===== src/rtl/phat_chuoi_1011.sv =====
// -----------------------------------------------------------------------------
// phat_chuoi_1011 - serial stimulus transmitter for the 1011 detector path.
//
// Accepts a WIDTH-bit word over a valid/ready handshake and shifts it out
// MSB-first, one bit per clock, on a registered single-bit line. GAP_CYCLES
// zero cycles follow every word. A reference counter tracks overlapping 1011
// patterns actually driven on the line, including across idle/gap zeros.
//
// Ports:
//   clk        in   single clock, all logic on posedge
//   rst        in   synchronous reset, active-high
//   din        in   [WIDTH-1:0] word to transmit
//   din_valid  in   din holds a word
//   din_ready  out  block can accept a word (registered)
//   a_out      out  serial line to the detector (registered)
//   a_valid    out  a_out carries a data bit (registered)
//   tx_done    out  one-cycle pulse on the last bit of a word (registered)
//   match_clr  in   clears match_cnt on the next cycle (wins over a match)
//   match_cnt  out  [CNT_W-1:0] saturating count of 1011 patterns on a_out
// -----------------------------------------------------------------------------
module phat_chuoi_1011 #(
  parameter int WIDTH      = 8,  // 4..32
  parameter int GAP_CYCLES = 2,  // 0..15
  parameter int CNT_W      = 8
) (
  input  logic             clk,
  input  logic             rst,
  input  logic [WIDTH-1:0] din,
  input  logic             din_valid,
  output logic             din_ready,
  output logic             a_out,
  output logic             a_valid,
  output logic             tx_done,
  input  logic             match_clr,
  output logic [CNT_W-1:0] match_cnt
);

  localparam int BIT_CNT_W = $clog2(WIDTH);
  localparam int GAP_CNT_W = 4;
  localparam logic [CNT_W-1:0] CNT_MAX = '1;

  typedef enum logic [1:0] {
    IDLE  = 2'd0,
    SHIFT = 2'd1,
    GAP   = 2'd2
  } state_t;

  state_t                 r_state;
  logic [WIDTH-1:0]       r_shift;
  logic [BIT_CNT_W-1:0]   r_bit_cnt;
  logic [GAP_CNT_W-1:0]   r_gap_cnt;
  logic                   r_a_out;
  logic                   r_a_valid;
  logic                   r_tx_done;
  logic                   r_din_ready;
  logic [2:0]             r_hist;
  logic [CNT_W-1:0]       r_match_cnt;

  state_t                 w_state_nxt;
  logic [WIDTH-1:0]       w_shift_nxt;
  logic [BIT_CNT_W-1:0]   w_bit_cnt_nxt;
  logic [GAP_CNT_W-1:0]   w_gap_cnt_nxt;
  logic                   w_a_out_nxt;
  logic                   w_a_valid_nxt;
  logic                   w_tx_done_nxt;
  logic                   w_din_ready_nxt;
  logic                   w_match;

  // Next-state logic. Outputs are decoded from the *next* state so they can be
  // registered and still line up with the state they describe.
  always_comb begin
    // NOTE: every signal gets a default before the case so no path leaves it
    // unassigned; otherwise synthesis infers a latch to hold the old value.
    w_state_nxt   = r_state;
    w_shift_nxt   = r_shift;
    w_bit_cnt_nxt = r_bit_cnt;
    w_gap_cnt_nxt = r_gap_cnt;

    unique case (r_state)
      IDLE: begin
        if (din_valid) begin
          w_state_nxt   = SHIFT;
          w_shift_nxt   = din;
          w_bit_cnt_nxt = BIT_CNT_W'(WIDTH - 1);
        end
      end
      SHIFT: begin
        w_shift_nxt = {r_shift[WIDTH-2:0], 1'b0};
        if (r_bit_cnt == '0) begin
          if (GAP_CYCLES > 0) begin
            w_state_nxt   = GAP;
            w_gap_cnt_nxt = GAP_CNT_W'(GAP_CYCLES - 1);
          end else begin
            w_state_nxt = IDLE;
          end
        end else begin
          w_bit_cnt_nxt = r_bit_cnt - 1'b1;
        end
      end
      GAP: begin
        if (r_gap_cnt == '0) begin
          w_state_nxt = IDLE;
        end else begin
          w_gap_cnt_nxt = r_gap_cnt - 1'b1;
        end
      end
      default: w_state_nxt = IDLE;
    endcase

    w_a_valid_nxt   = (w_state_nxt == SHIFT);
    w_a_out_nxt     = (w_state_nxt == SHIFT) && w_shift_nxt[WIDTH-1];
    w_tx_done_nxt   = (w_state_nxt == SHIFT) && (w_bit_cnt_nxt == '0);
    w_din_ready_nxt = (w_state_nxt == IDLE);
  end

  // The line history plus the current bit form the 4-bit window; idle and gap
  // zeros enter the history too, so matches only bridge words through them.
  assign w_match = ({r_hist, r_a_out} == 4'b1011);

  always_ff @(posedge clk) begin
    // NOTE: sequential state uses non-blocking assignments so every register
    // samples the pre-edge values, independent of statement order.
    if (rst) begin
      r_state     <= IDLE;
      r_shift     <= '0;
      r_bit_cnt   <= '0;
      r_gap_cnt   <= '0;
      r_a_out     <= 1'b0;
      r_a_valid   <= 1'b0;
      r_tx_done   <= 1'b0;
      r_din_ready <= 1'b1;
      r_hist      <= 3'b000;
      r_match_cnt <= '0;
    end else begin
      r_state     <= w_state_nxt;
      r_shift     <= w_shift_nxt;
      r_bit_cnt   <= w_bit_cnt_nxt;
      r_gap_cnt   <= w_gap_cnt_nxt;
      r_a_out     <= w_a_out_nxt;
      r_a_valid   <= w_a_valid_nxt;
      r_tx_done   <= w_tx_done_nxt;
      r_din_ready <= w_din_ready_nxt;
      r_hist      <= {r_hist[1:0], r_a_out};
      // Clear has priority over a coincident match; the count never wraps.
      if (match_clr) begin
        r_match_cnt <= '0;
      end else if (w_match && (r_match_cnt != CNT_MAX)) begin
        r_match_cnt <= r_match_cnt + 1'b1;
      end
    end
  end

  assign din_ready = r_din_ready;
  assign a_out     = r_a_out;
  assign a_valid   = r_a_valid;
  assign tx_done   = r_tx_done;
  assign match_cnt = r_match_cnt;

endmodule


===== config.mk =====
export PLATFORM = asap7
export DESIGN_NAME = phat_chuoi_1011
export DESIGN_NICKNAME = d
export VERILOG_FILES = /design/src/rtl/phat_chuoi_1011.sv
export SDC_FILE = /design/constraint.sdc
export NUM_CORES = 1
export LEC_CHECK = 0
export ABC_CLOCK_PERIOD_IN_PS = 480
export BUFFER_PORTS_ARGS = -buffer_cell BUFx2_ASAP7_75t_R
export CORE_MARGIN = 2
export CORE_UTILIZATION = 45
export CORNER = WC
export CTS_CLUSTER_SIZE = 12
export DETAILED_ROUTE_END_ITERATION = 10
export HOLD_SLACK_MARGIN = 8.0
export PLACE_DENSITY = 0.67
export SETUP_SLACK_MARGIN = 50.0
export SYNTH_ARGS = -nofsm -noshare
export SYNTH_HDL_FRONTEND = slang
export SYNTH_SLANG_ARGS = --single-unit

===== constraint.sdc =====
# times in ps, capacitances in fF
create_clock -name clk -period 480 [get_ports clk]
set_input_delay 72 -clock clk [delete_from_list [all_inputs] [get_ports clk]]
set_output_delay 72 -clock clk [all_outputs]
set_load 0.5 [all_outputs]

Word level (Yosys, flattened, before mapping) --
Index checks and enable logic that the tools add are counted.
Word-level totals: register bits after elaboration 32, bits of input ports 12, word-level logic and storage cells 47
Operators by class: add/sub/neg operators 3, equality and inequality tests 8, muxes and demuxes 12, reductions and logical operators 13
Operator list (count):
- one-hot mux 8 bit (2 select lines) | 1
- adder 8 x 1 -> 8 bit, second input constant | 1
- 2-to-1 mux 4 bit | 2
- 2-to-1 mux 8 bit | 1
- inequality test 8 bit, second input constant | 1
- one-hot mux 4 bit (2 select lines) | 1
- logical NOT 3 bit | 2
- 2-to-1 mux 2 bit | 3
- 2-to-1 mux 3 bit | 2
- inequality test 2 bit, second input constant | 3
- one-hot mux 2 bit (3 select lines) | 1
- one-hot mux 3 bit (2 select lines) | 1
- == test 2 x 1 -> 1 bit, second input constant | 2
- == test 4 bit, second input constant | 1
- logical NOT 2 bit | 2
- logical NOT 4 bit | 1
- nonzero test 2 bit | 2
- subtractor 4 x 1 -> 4 bit, second input constant | 1
- logical AND 1 bit | 3
- AND reduction 3 bit | 1
- subtractor 3 x 1 -> 3 bit, second input constant | 1
- == test 2 bit, second input constant | 1
- AND reduction 2 bit | 1
- OR reduction 2 bit | 1

Longest topological paths before layout --
Gate-level depths: netlist of the first run.
word-level depth 5, gate-level depth with buffers 6, depth with buffers taken out 4

Least setup slack after synthesis of the first run --
OpenSTA, ideal clock, no wires.
path type register -> register, start register r_match_cnt[0] (netlist: match_cnt[0]), end register r_match_cnt[4] (netlist: match_cnt[4]), data arrival time 326.9 ps, data required time 450.7 ps, setup slack 123.7 ps, cell stages (with the launch flop) 5, path buffers 0, cell sequence DFFHQNx1 OR4x1 OR5x1 NAND2x1 AND3x2
Between the ends: word-level cells in the longest chain between the ends 2, elaborated cells on any way between the ends 3, classes of those cells 1 x add/sub; 1 x eq/ne; 1 x reduce/logical
Ends and longest elaborated chain:
- start, declared | line 57 | logic [CNT_W-1:0] r_match_cnt;
- start signal, assigned | line 148 | r_match_cnt <= r_match_cnt + 1'b1;
- branches (longest 2 deep; another with adder 8 x 1 -> 8 bit)
Parallel ways; which one is timed is not known. A chain may end at the register's enable or synchronous reset.

==> results of run 1 <==
cells by family after synthesis:
logic type	after synthesis	share of synthesized area
AO/OA/AOI/OAI	39	0.233
buffers and inverters	46	0.120
flip-flops	31	0.424
AND/OR/NAND/NOR	50	0.223
flip-flops by register name, summed over array words and instances (netlist names):
signal     flops
a_out          1
r_bit_cnt      3
r_hist         3
r_state        1
r_gap_cnt      4
r_shift        8
din_ready      1
tx_done        1
a_valid        1
match_cnt      8
through the flow:
stage               std cells  setup slack, ps  cell area, sq um
finish                    233             96.6              23.9
global route              233             84.4              23.9
CTS                       233             97.4              23.9
detailed placement        227              103              23.5
global placement          227              110              23.5
floorplan                 166              124              21.3
path summary, 6_finish.rpt:
kind	startpoint	to	slack, ps	cells after the start
max	a_valid	a_out	97	4
min	din[0]	r_shift[0]	53	3
max reg2reg	a_valid	a_out	97	4
min reg2reg	r_hist[1]	r_hist[2]	80	1
routing by layer:
metal / global-route usage / up-vias / part of all wire
M1: - / 604 / -
M2: 0.0843 / 735 / 0.42
M3: 0.0670 / 97 / 0.44
M4: 0.0252 / 9 / 0.11
M5: 0.00921 / 0 / 0.017
M6: 0 / 0 / 0
M7: 0 / - / 0
tightest hold or removal path: stages:
cell	delay [ps]
BUFx2	23
AO22x1	27
AND2x2	28
cell type report:
cell class | instances | area (sq um) | area share
well taps | 48 | 1.40 | 0.0585
clock buffers | 6 | 0.437 | 0.0183
repair buffers | 25 | 1.82 | 0.0761
multi-input cells | 89 | 9.71 | 0.406
inverters | 34 | 1.53 | 0.0639
flip-flops and latches | 31 | 9.04 | 0.378
cell usage in the layout, fill, tap and decap left out:
cell type / n
OAI22x1: 7
INVx1: 33
BUFx2: 31
NOR2x1: 11
AND2x2: 4
AOI211x1: 1
OA211x2: 6
OR4x1: 8
AND4x1: 3
NAND2x1: 6
NOR3x1: 1
AND5x1: 2
AOI221x1: 1
AOI21x1: 2
OA21x2: 1
AO221x1: 7
AND3x1: 3
INVx4: 1
OR5x1: 2
OR3x1: 5
OAI21x1: 8
AO22x1: 1
OR2x2: 3
DFFHQNx1: 31
AND3x2: 2
AO21x1: 5
power breakdown:
part	total [W]	leakage [nW]	switching (W)	internal [W]
clock network	0.0000275	5.66	0.0000176	0.00000990
registers	0.0000712	83.1	0.00000452	0.0000666
logic	0.0000207	187	0.0000109	0.00000962
==> impl_metrics.csv, run 1 <==
group,metric,value,unit
timing,slew_viol_final,0,
clock_tree,cts_buffers,5,
critical_path,cp_top_family,"flip-flops",
timing,max_freq,2610,MHz
critical_path,arrival,433,ps
layout,utilization,0.543,
synth,synth_top_area_cell,"DFFHQNx1",
timing,hold_viol,0,
synth,synth-seq-cells,31,
placed_design,hpwl,277,um
global_route,grt_pass1_vias,1382,
critical_path,critical_path_required,530,ps
clock_tree,cts_hold_buffers,0,
critical_path,critPathBufInv,0,
critical_path,worstSetupEndpointType,"flip-flop",
synth,synthArstFlopShare,0,
critical_path,path_class,"reg2reg",
routing,wl_m3,158,um
die,rows,24,
routing,wire_per_inst,1.53,um
routing,m4WireLength,41,um
layout,synthToLayoutAreaGrowth,12.3,%
global_route,grt.overflow.total,0,
placed_design,gp_congestion,0.508,
die,die_area,118,sq um
layout,drive_above_1_share,0.259,
layout,final_nets,198,
timing,tns,0,ps
synth,synth_top_area_frac,0.424,
die,dieHeight,10.9,um
routing,firstDrtPassIters,3,
power,vdd_drop_max,1.05,mV
timing,fin_crit,383,ps
clock_tree,clock_latency,72,ps
timing,fin_crit_sh,0.799,
die,io_pins,24,
timing,hold_ws,52.6,ps
timing,tightest_slew,155,ps
synth,netlist_instances,166,
synth,synth_area_leaders,"DFFHQNx1 (42%), INVx1 (6.8%), AO221x1 (4.8%), OAI22x1 (4.8%), NOR2x1 (4.5%)",
run,max_cap_violations,0,
critical_path,path_cells,"NAND2x1, OAI22x1, AO221x1, NOR2x1",
routing,drt_iter0_drc,32,
synth,netlist_area,21.3,sq um
global_route,grt_first_pass_wirelength,610,um
timing,rsz0062_at_grt,"no",
placed_design,port_buffers,23,
routing,drt-vias-per-instance,6.20,
hold_path,hp-class,"in2reg",
synth,synth.most_common_cell,"INVx1",
routing,ant_nets,0,
clock_tree,cts_setup_buffers,0,
power,p_leak,276,nW
routing,wl,357,um
timing,setup_violations,0,
clock_tree,cts_resized,0,
synth,netlist_top_cells_count,"INVx1 (33), DFFHQNx1 (31), NOR2x1 (11)",
synth,yosysSeqAreaShare,0.424,
critical_path,cp-start-kind,"flip-flop",
synth,ys.flop_type,"DFFHQNx1",
power,power_density,4990,nW/um^2
global_route,grt_max_degree,22,
clock_tree,root_buffer,"BUFx2",
synth,syn_nets,178,
synth,syn_area_per_cell,0.128,sq um
critical_path,crit_path_max_incr_delay,140,ps
die,die_x,10.9,um
clock_tree,path_clk_slew,42,ps
clock_tree,cts.sinks,31,
die,core_area,44.1,sq um
timing,skew,6.59,ps
die,start_util,0.483,
clock_tree,clk_path_buf_depth,2,
layout,fillCellCount,234,
routing,wirelength_m2,151,um
routing,drc,0,
critical_path,path_max_fanout,11,
clock_tree,cts_tree,"done",
critical_path,cpMaxStageDelayCell,"DFFHQNx1",
status,status,"completed",
routing,route.vias.total,1445,
timing,relSlewSlack,0.515,
synth,synth_cell_types,28,
clock_tree,cts.htree.levels,2,
synth,yosys_warnings,1,
power,power.total,0.000119,W
layout,antenna_cells,0,
global_route,track_usage,0.0379,
Note: power is estimated with default switching activity, not from simulation.
==> run 2: changes to the inputs <==
- ABC_CLOCK_PERIOD_IN_PS: 480 -> 320
- PLACE_DENSITY: 0.67 -> 0.69
- clock period: 480 -> 320 ps (I/O delays scaled with it)
==> run 2 against run 1 <==
The run now ends with negative setup slack unresolved. Flip-flop and latch count stayed put. Fmax is 15% higher. Combinational power is 130% higher. Clock power is 96% higher. Die area stayed put. Sequential share of layout area is 7.1 points lower. Sequential power is 47% higher. Setup slack worse by 110 ps. Largest power group unchanged.
==> impl_metrics.csv, run 2 (same netlist as run 1, synthesis figures left out) <==
group,metric,value,unit
layout,synthToLayoutAreaGrowth,38.4,%
critical_path,path_class,"reg2reg",
global_route,grt_max_degree,17,
die,die_area,118,sq um
power,comb_power_share,0.232,
critical_path,cp-start-kind,"flip-flop",
critical_path,reg2regPathDepth,4,
hold_path,hold_path_depth,2,
placed_design,port_buffers,23,
timing,tightest_slew,102,ps
power,p_seq_frac,0.508,
timing,setup_slack,-14.0,ps
hold_path,hp-class,"in2reg",
layout,antenna_cells,0,
global_route,grt_pass1_vias,1618,
run,max_cap_violations,0,
critical_path,critical_path_required,374,ps
die,io_pins,24,
status,status,"finished, violations left",
global_route,grt_first_pass_wirelength,741,um
placed_design,gp_congestion,0.528,
timing,skew,7.71,ps
power,power.total,0.000207,W
critical_path,worstSetupEndpointType,"flip-flop",
power,p_leak,414,nW
die,core_area,44.1,sq um
timing,max_freq,2990,MHz
timing,slew_viol_final,0,
clock_tree,cts_hold_buffers,0,
routing,route.vias.total,1717,
timing,relSlewSlack,0.682,
hold_path,hp-start,"rst",
timing,fin_crit,334,ps
layout,drive_above_1_share,0.468,
clock_tree,clk_path_buf_depth,2,
global_route,track_usage,0.0470,
timing,rsz0062_at_grt,"yes",
layout,utilization,0.669,
power,clkPwrFrac,0.261,
clock_tree,root_buffer,"BUFx2",
layout,stdcell_count,279,
layout,fillCellCount,210,
clock_tree,path_clk_slew,48,ps
clock_tree,cts.htree.levels,2,
critical_path,rrSetupSlack,-14,ps
clock_tree,cts.sinks,31,
layout,final_nets,242,
power,p_int,0.000149,W
routing,drc,0,
critical_path,rr_endpoint,"match_cnt[4]",
global_route,grt.overflow.total,0,
clock_tree,cts_buffers,5,
hold_path,worst_hold_path.endpoint,"r_bit_cnt[1]",
die,die_x,10.9,um
timing,hold_viol,0,
die,start_util,0.483,
power,swShare,0.280,
routing,wl,440,um
placed_design,dp_cells,244,
layout,mostFrequentLayoutCell,"BUFx2",
routing,ant_nets,0,
placed_design,hpwl,294,um
die,dieHeight,10.9,um
timing,setup_violations,2,
status,violations,"negative setup slack",
routing,drt-vias-per-instance,6.15,
power,p_switching,0.0000579,W
critical_path,arrival,388,ps
clock_tree,cts_tree,"done",
timing,fin_crit_sh,1.04,
power,vdd_drop_max,1.96,mV
die,rows,24,
critical_path,path_max_fanout,4,
critical_path,r2r-start,"match_cnt[3]",
timing,tns,-27.1,ps
clock_tree,clock_latency,76,ps
layout,final_cell_mix,"BUFx2 (44), DFFHQNx1 (31), INVx1 (25), BUFx3 (18), BUFx6f (12)",
routing,firstDrtPassIters,4,
routing,drt_iter0_drc,37,
power,power_density,7020,nW/um^2
routing,wire_per_inst,1.58,um
==> run 2: per-layer routing <==
layer,vias up,track usage,wire (um)
M3,104,0.0913,218
M5,0,0.0147,12
M2,900,0.102,171
M4,19,0.0196,38
M7,-,0,0
M1,694,-,-
M6,0,0,0
==> run 2: what timing repair did <==
item | 4_1_cts | 5_1_grt
resized for setup | 39 | 9
pin swaps | 14 | 12
setup endpoints to repair | 37 | 37
setup buffers | 21 | 6
==> run 2: metrics by stage <==
step / hold slack [ps] / setup slack, ps / cell area, sq um
after global placement: 97.2 / -3.36 / 25.4
after detailed placement: 98.3 / -11.6 / 25.4
final: 18.8 / -14.0 / 29.5
after floorplan: 76.7 / -28.7 / 22.0
after CTS: 18.3 / -14.1 / 28.7
after global routing: 15.4 / -24.7 / 29.5
==> run 2: worst max path at each step <==
stage / startpoint / end / slack, ps / cells past startpoint
2_1_floorplan: match_cnt[0] / match_cnt[4] / -29 / 4
3_3_place_gp: match_cnt[3] / match_cnt[4] / -3 / 4
4_1_cts: match_cnt[2] / match_cnt[4] / -14 / 4
5_1_grt: match_cnt[3] / match_cnt[5] / -25 / 4
3_5_place_dp: match_cnt[3] / match_cnt[4] / -12 / 4
6_report: match_cnt[3] / match_cnt[4] / -14 / 4
==> run 2: critical path: stages (launching register included) <==
cell	delay, ps
DFFHQNx1	88
OR4x1	73
OR5x1	85
NAND2x1	25
AND3x2	42
==> run 2: final cells by class <==
cell class | count | area, sq um | area share
multi-input combinational | 89 | 10.3 | 0.349
sequential | 31 | 9.04 | 0.306
timing repair buffer | 69 | 6.36 | 0.216
inverter | 34 | 1.72 | 0.0583
tap | 48 | 1.40 | 0.0475
clock buffer | 8 | 0.671 | 0.0227
==> run 2: power groups by stage <==
| stage | Combinational [W] | Clock (W) | Sequential (W) |
|---|---|---|---|
| CTS | 0.0000458 | 0.0000543 | 0.000105 |
| detailed placement | 0.0000362 | 0 | 0.000109 |
| floorplan | 0.0000291 | 0 | 0.000109 |
| global route | 0.0000504 | 0.0000572 | 0.000105 |
| global placement | 0.0000360 | 0 | 0.000109 |
| finish | 0.0000479 | 0.0000540 | 0.000105 |
==> run 3: changes to the inputs <==
- REMOVE_ABC_BUFFERS: unset -> 1
==> run 3 against run 2 <==
The run still ends with negative setup slack unresolved. Critical endpoint is now match_cnt[5]. Total power increased by 3.3%. Cell count rose by 1.1%. Clock power is 12% higher. Largest power group unchanged. Sequential share of layout area decreased by 0.087 points. Setup slack lost 17 ps. Critical path depth unchanged. Flip-flop and latch count did not move. Highest routed layer unchanged. Count of clock-buffer cells in the layout shrank 1.
==> impl_metrics.csv, run 3 (same netlist as run 1, synthesis figures left out) <==
group,metric,value,unit
timing,slew_viol_final,0,
timing,rsz0062_at_grt,"yes",
critical_path,r2r-start,"match_cnt[1]",
critical_path,path_max_fanout,4,
status,violations,"negative setup slack",
clock_tree,cts.htree.levels,2,
die,die_area,118,sq um
layout,final_cell_mix,"BUFx2 (41), DFFHQNx1 (30), INVx1 (24), BUFx3 (24), BUFx6f (11)",
timing,setup_slack,-31.1,ps
status,status,"finished, violations left",
layout,fillCellCount,194,
hold_path,worst_hold_path.endpoint,"r_bit_cnt[1]",
clock_tree,cts_tree,"done",
hold_path,hp-class,"in2reg",
global_route,grt.overflow.total,0,
clock_tree,cts.sinks,31,
critical_path,critical_path_required,375,ps
critical_path,worstSetupEndpointType,"flip-flop",
critical_path,arrival,406,ps
timing,tns,-192,ps
global_route,track_usage,0.0451,
global_route,grt_util_m3,0.0924,
routing,drt-vias-per-instance,6.21,
layout,final_nets,245,
routing,ant_nets,0,
layout,antenna_cells,0,
timing,hold_viol,0,
routing,route.vias.total,1750,
clock_tree,cts_buffers,5,
clock_tree,clk_path_buf_depth,2,
placed_design,dp_cells,246,
global_route,use_m4,0.0236,
clock_tree,path_clk_slew,50,ps
die,io_pins,24,
hold_path,hold_path_depth,2,
run,max_cap_violations,0,
die,start_util,0.483,
routing,drc,0,
timing,relSlewSlack,0.684,
critical_path,cp-start-kind,"flip-flop",
timing,fin_crit,351,ps
placed_design,port_buffers,23,
global_route,grt_max_degree,17,
placed_design,gp_congestion,0.506,
placed_design,hpwl,306,um
die,dieHeight,10.9,um
timing,tightest_slew,101,ps
global_route,grt_use_m2,0.0880,
hold_path,hp-start,"rst",
power,vdd_drop_max,1.59,mV
global_route,grt-busiest-layer,"M3",
power,p_leak,413,nW
routing,drt_iter0_drc,51,
routing,wire_per_inst,1.67,um
die,die_x,10.9,um
critical_path,path_class,"reg2reg",
global_route,grt_first_pass_wirelength,713,um
critical_path,rr_endpoint,"match_cnt[5]",
clock_tree,cts_hold_buffers,0,
critical_path,crit_path_max_incr_delay,95,ps
power,power_density,7220,nW/um^2
layout,mostFrequentLayoutCell,"BUFx2",
die,core_area,44.1,sq um
critical_path,cpMaxStageDelayCell,"OR5x1",
critical_path,path_cells,"OR4x1, OR5x1, OAI21x1, AND3x2",
routing,firstDrtPassIters,4,
routing,wl,471,um
critical_path,rrSetupSlack,-31,ps
global_route,grt_pass1_vias,1565,
timing,setup_violations,12,
die,rows,24,
layout,stdcell_count,282,
critical_path,reg2regPathDepth,4,
layout,synthToLayoutAreaGrowth,39.0,%
clock_tree,root_buffer,"BUFx2",
layout,finalInstanceArea,29.6,sq um
clock_tree,clock_latency,77,ps
timing,skew,7.12,ps
timing,hold_ws,18.3,ps
timing,fin_crit_sh,1.10,
layout,drive_above_1_share,0.479,
placed_design,placed_area,25.0,sq um
timing,max_freq,2850,MHz
run 3: changes by cell type in the layout (fill, tap and decap cells not counted), sizes merged:
| cell | change |
|---|---|
| INV | +1 |
| OAI21 | +1 |
| BUF | +1 |
run 3: worst max path at each step:
| stage | startpoint | end | slack, ps | cells after the start |
|---|---|---|---|---|
| finish | match_cnt[1] | match_cnt[5] | -31 | 4 |
| global route | match_cnt[1] | match_cnt[6] | -37 | 5 |
| CTS | match_cnt[0] | match_cnt[6] | -27 | 5 |
| detailed placement | match_cnt[3] | match_cnt[6] | -21 | 5 |
| global placement | match_cnt[3] | match_cnt[6] | -13 | 5 |
| floorplan | a_valid | a_out | -90 | 4 |
run 3: report_power, final:
| part | switching (W) | total [W] | internal (W) |
|---|---|---|---|
| combinational | 0.0000219 | 0.0000474 | 0.0000252 |
| clock | 0.0000323 | 0.0000605 | 0.0000282 |
| sequential | 0.00000612 | 0.000106 | 0.0000998 |
| total | 0.0000603 | 0.000214 | 0.000153 |
run 3: critical path, delay by kind of cell (launching register included):
kind               cells  cell delay, ps
AOI/OAI and AO/OA      1              25
DFF                    1              93
and+or+nand+nor        3             210
run 3: stage by stage:
step / utilization / setup slack (ps) / total power (W)
after floorplan: - / -90.3 / 0.000133
after global placement: 0.568 / -13.1 / 0.000144
after detailed placement: 0.568 / -20.6 / 0.000144
after CTS: 0.636 / -27.2 / 0.000209
after global routing: 0.672 / -36.6 / 0.000219
final: 0.672 / -31.1 / 0.000214
run 3: timing repair:
item / CTS / global route
setup buffers: 15 / 12
pin swaps: 19 / 10
resized for setup: 34 / 20
endpoints found under the setup margin: 38 / 38
gates cloned: 1 / 0
run 3: routing by layer:
metal	wire length, um	share of wire
M7	0	0
M6	0	0
M5	15	0.032
M4	41	0.087
M3	240	0.51
M2	174	0.37
run 3: final cells by class:
| cell class | count | area [sq um] | share of cell area |
|---|---|---|---|
| Multi-Input combinational cell | 90 | 10.4 | 0.352 |
| Sequential cell | 31 | 9.05 | 0.306 |
| Timing Repair Buffer | 71 | 6.33 | 0.214 |
| Inverter | 34 | 1.66 | 0.0561 |
| Tap cell | 48 | 1.40 | 0.0472 |
| Clock buffer | 7 | 0.685 | 0.0231 |
| Clock inverter | 1 | 0.0729 | 0.00246 |
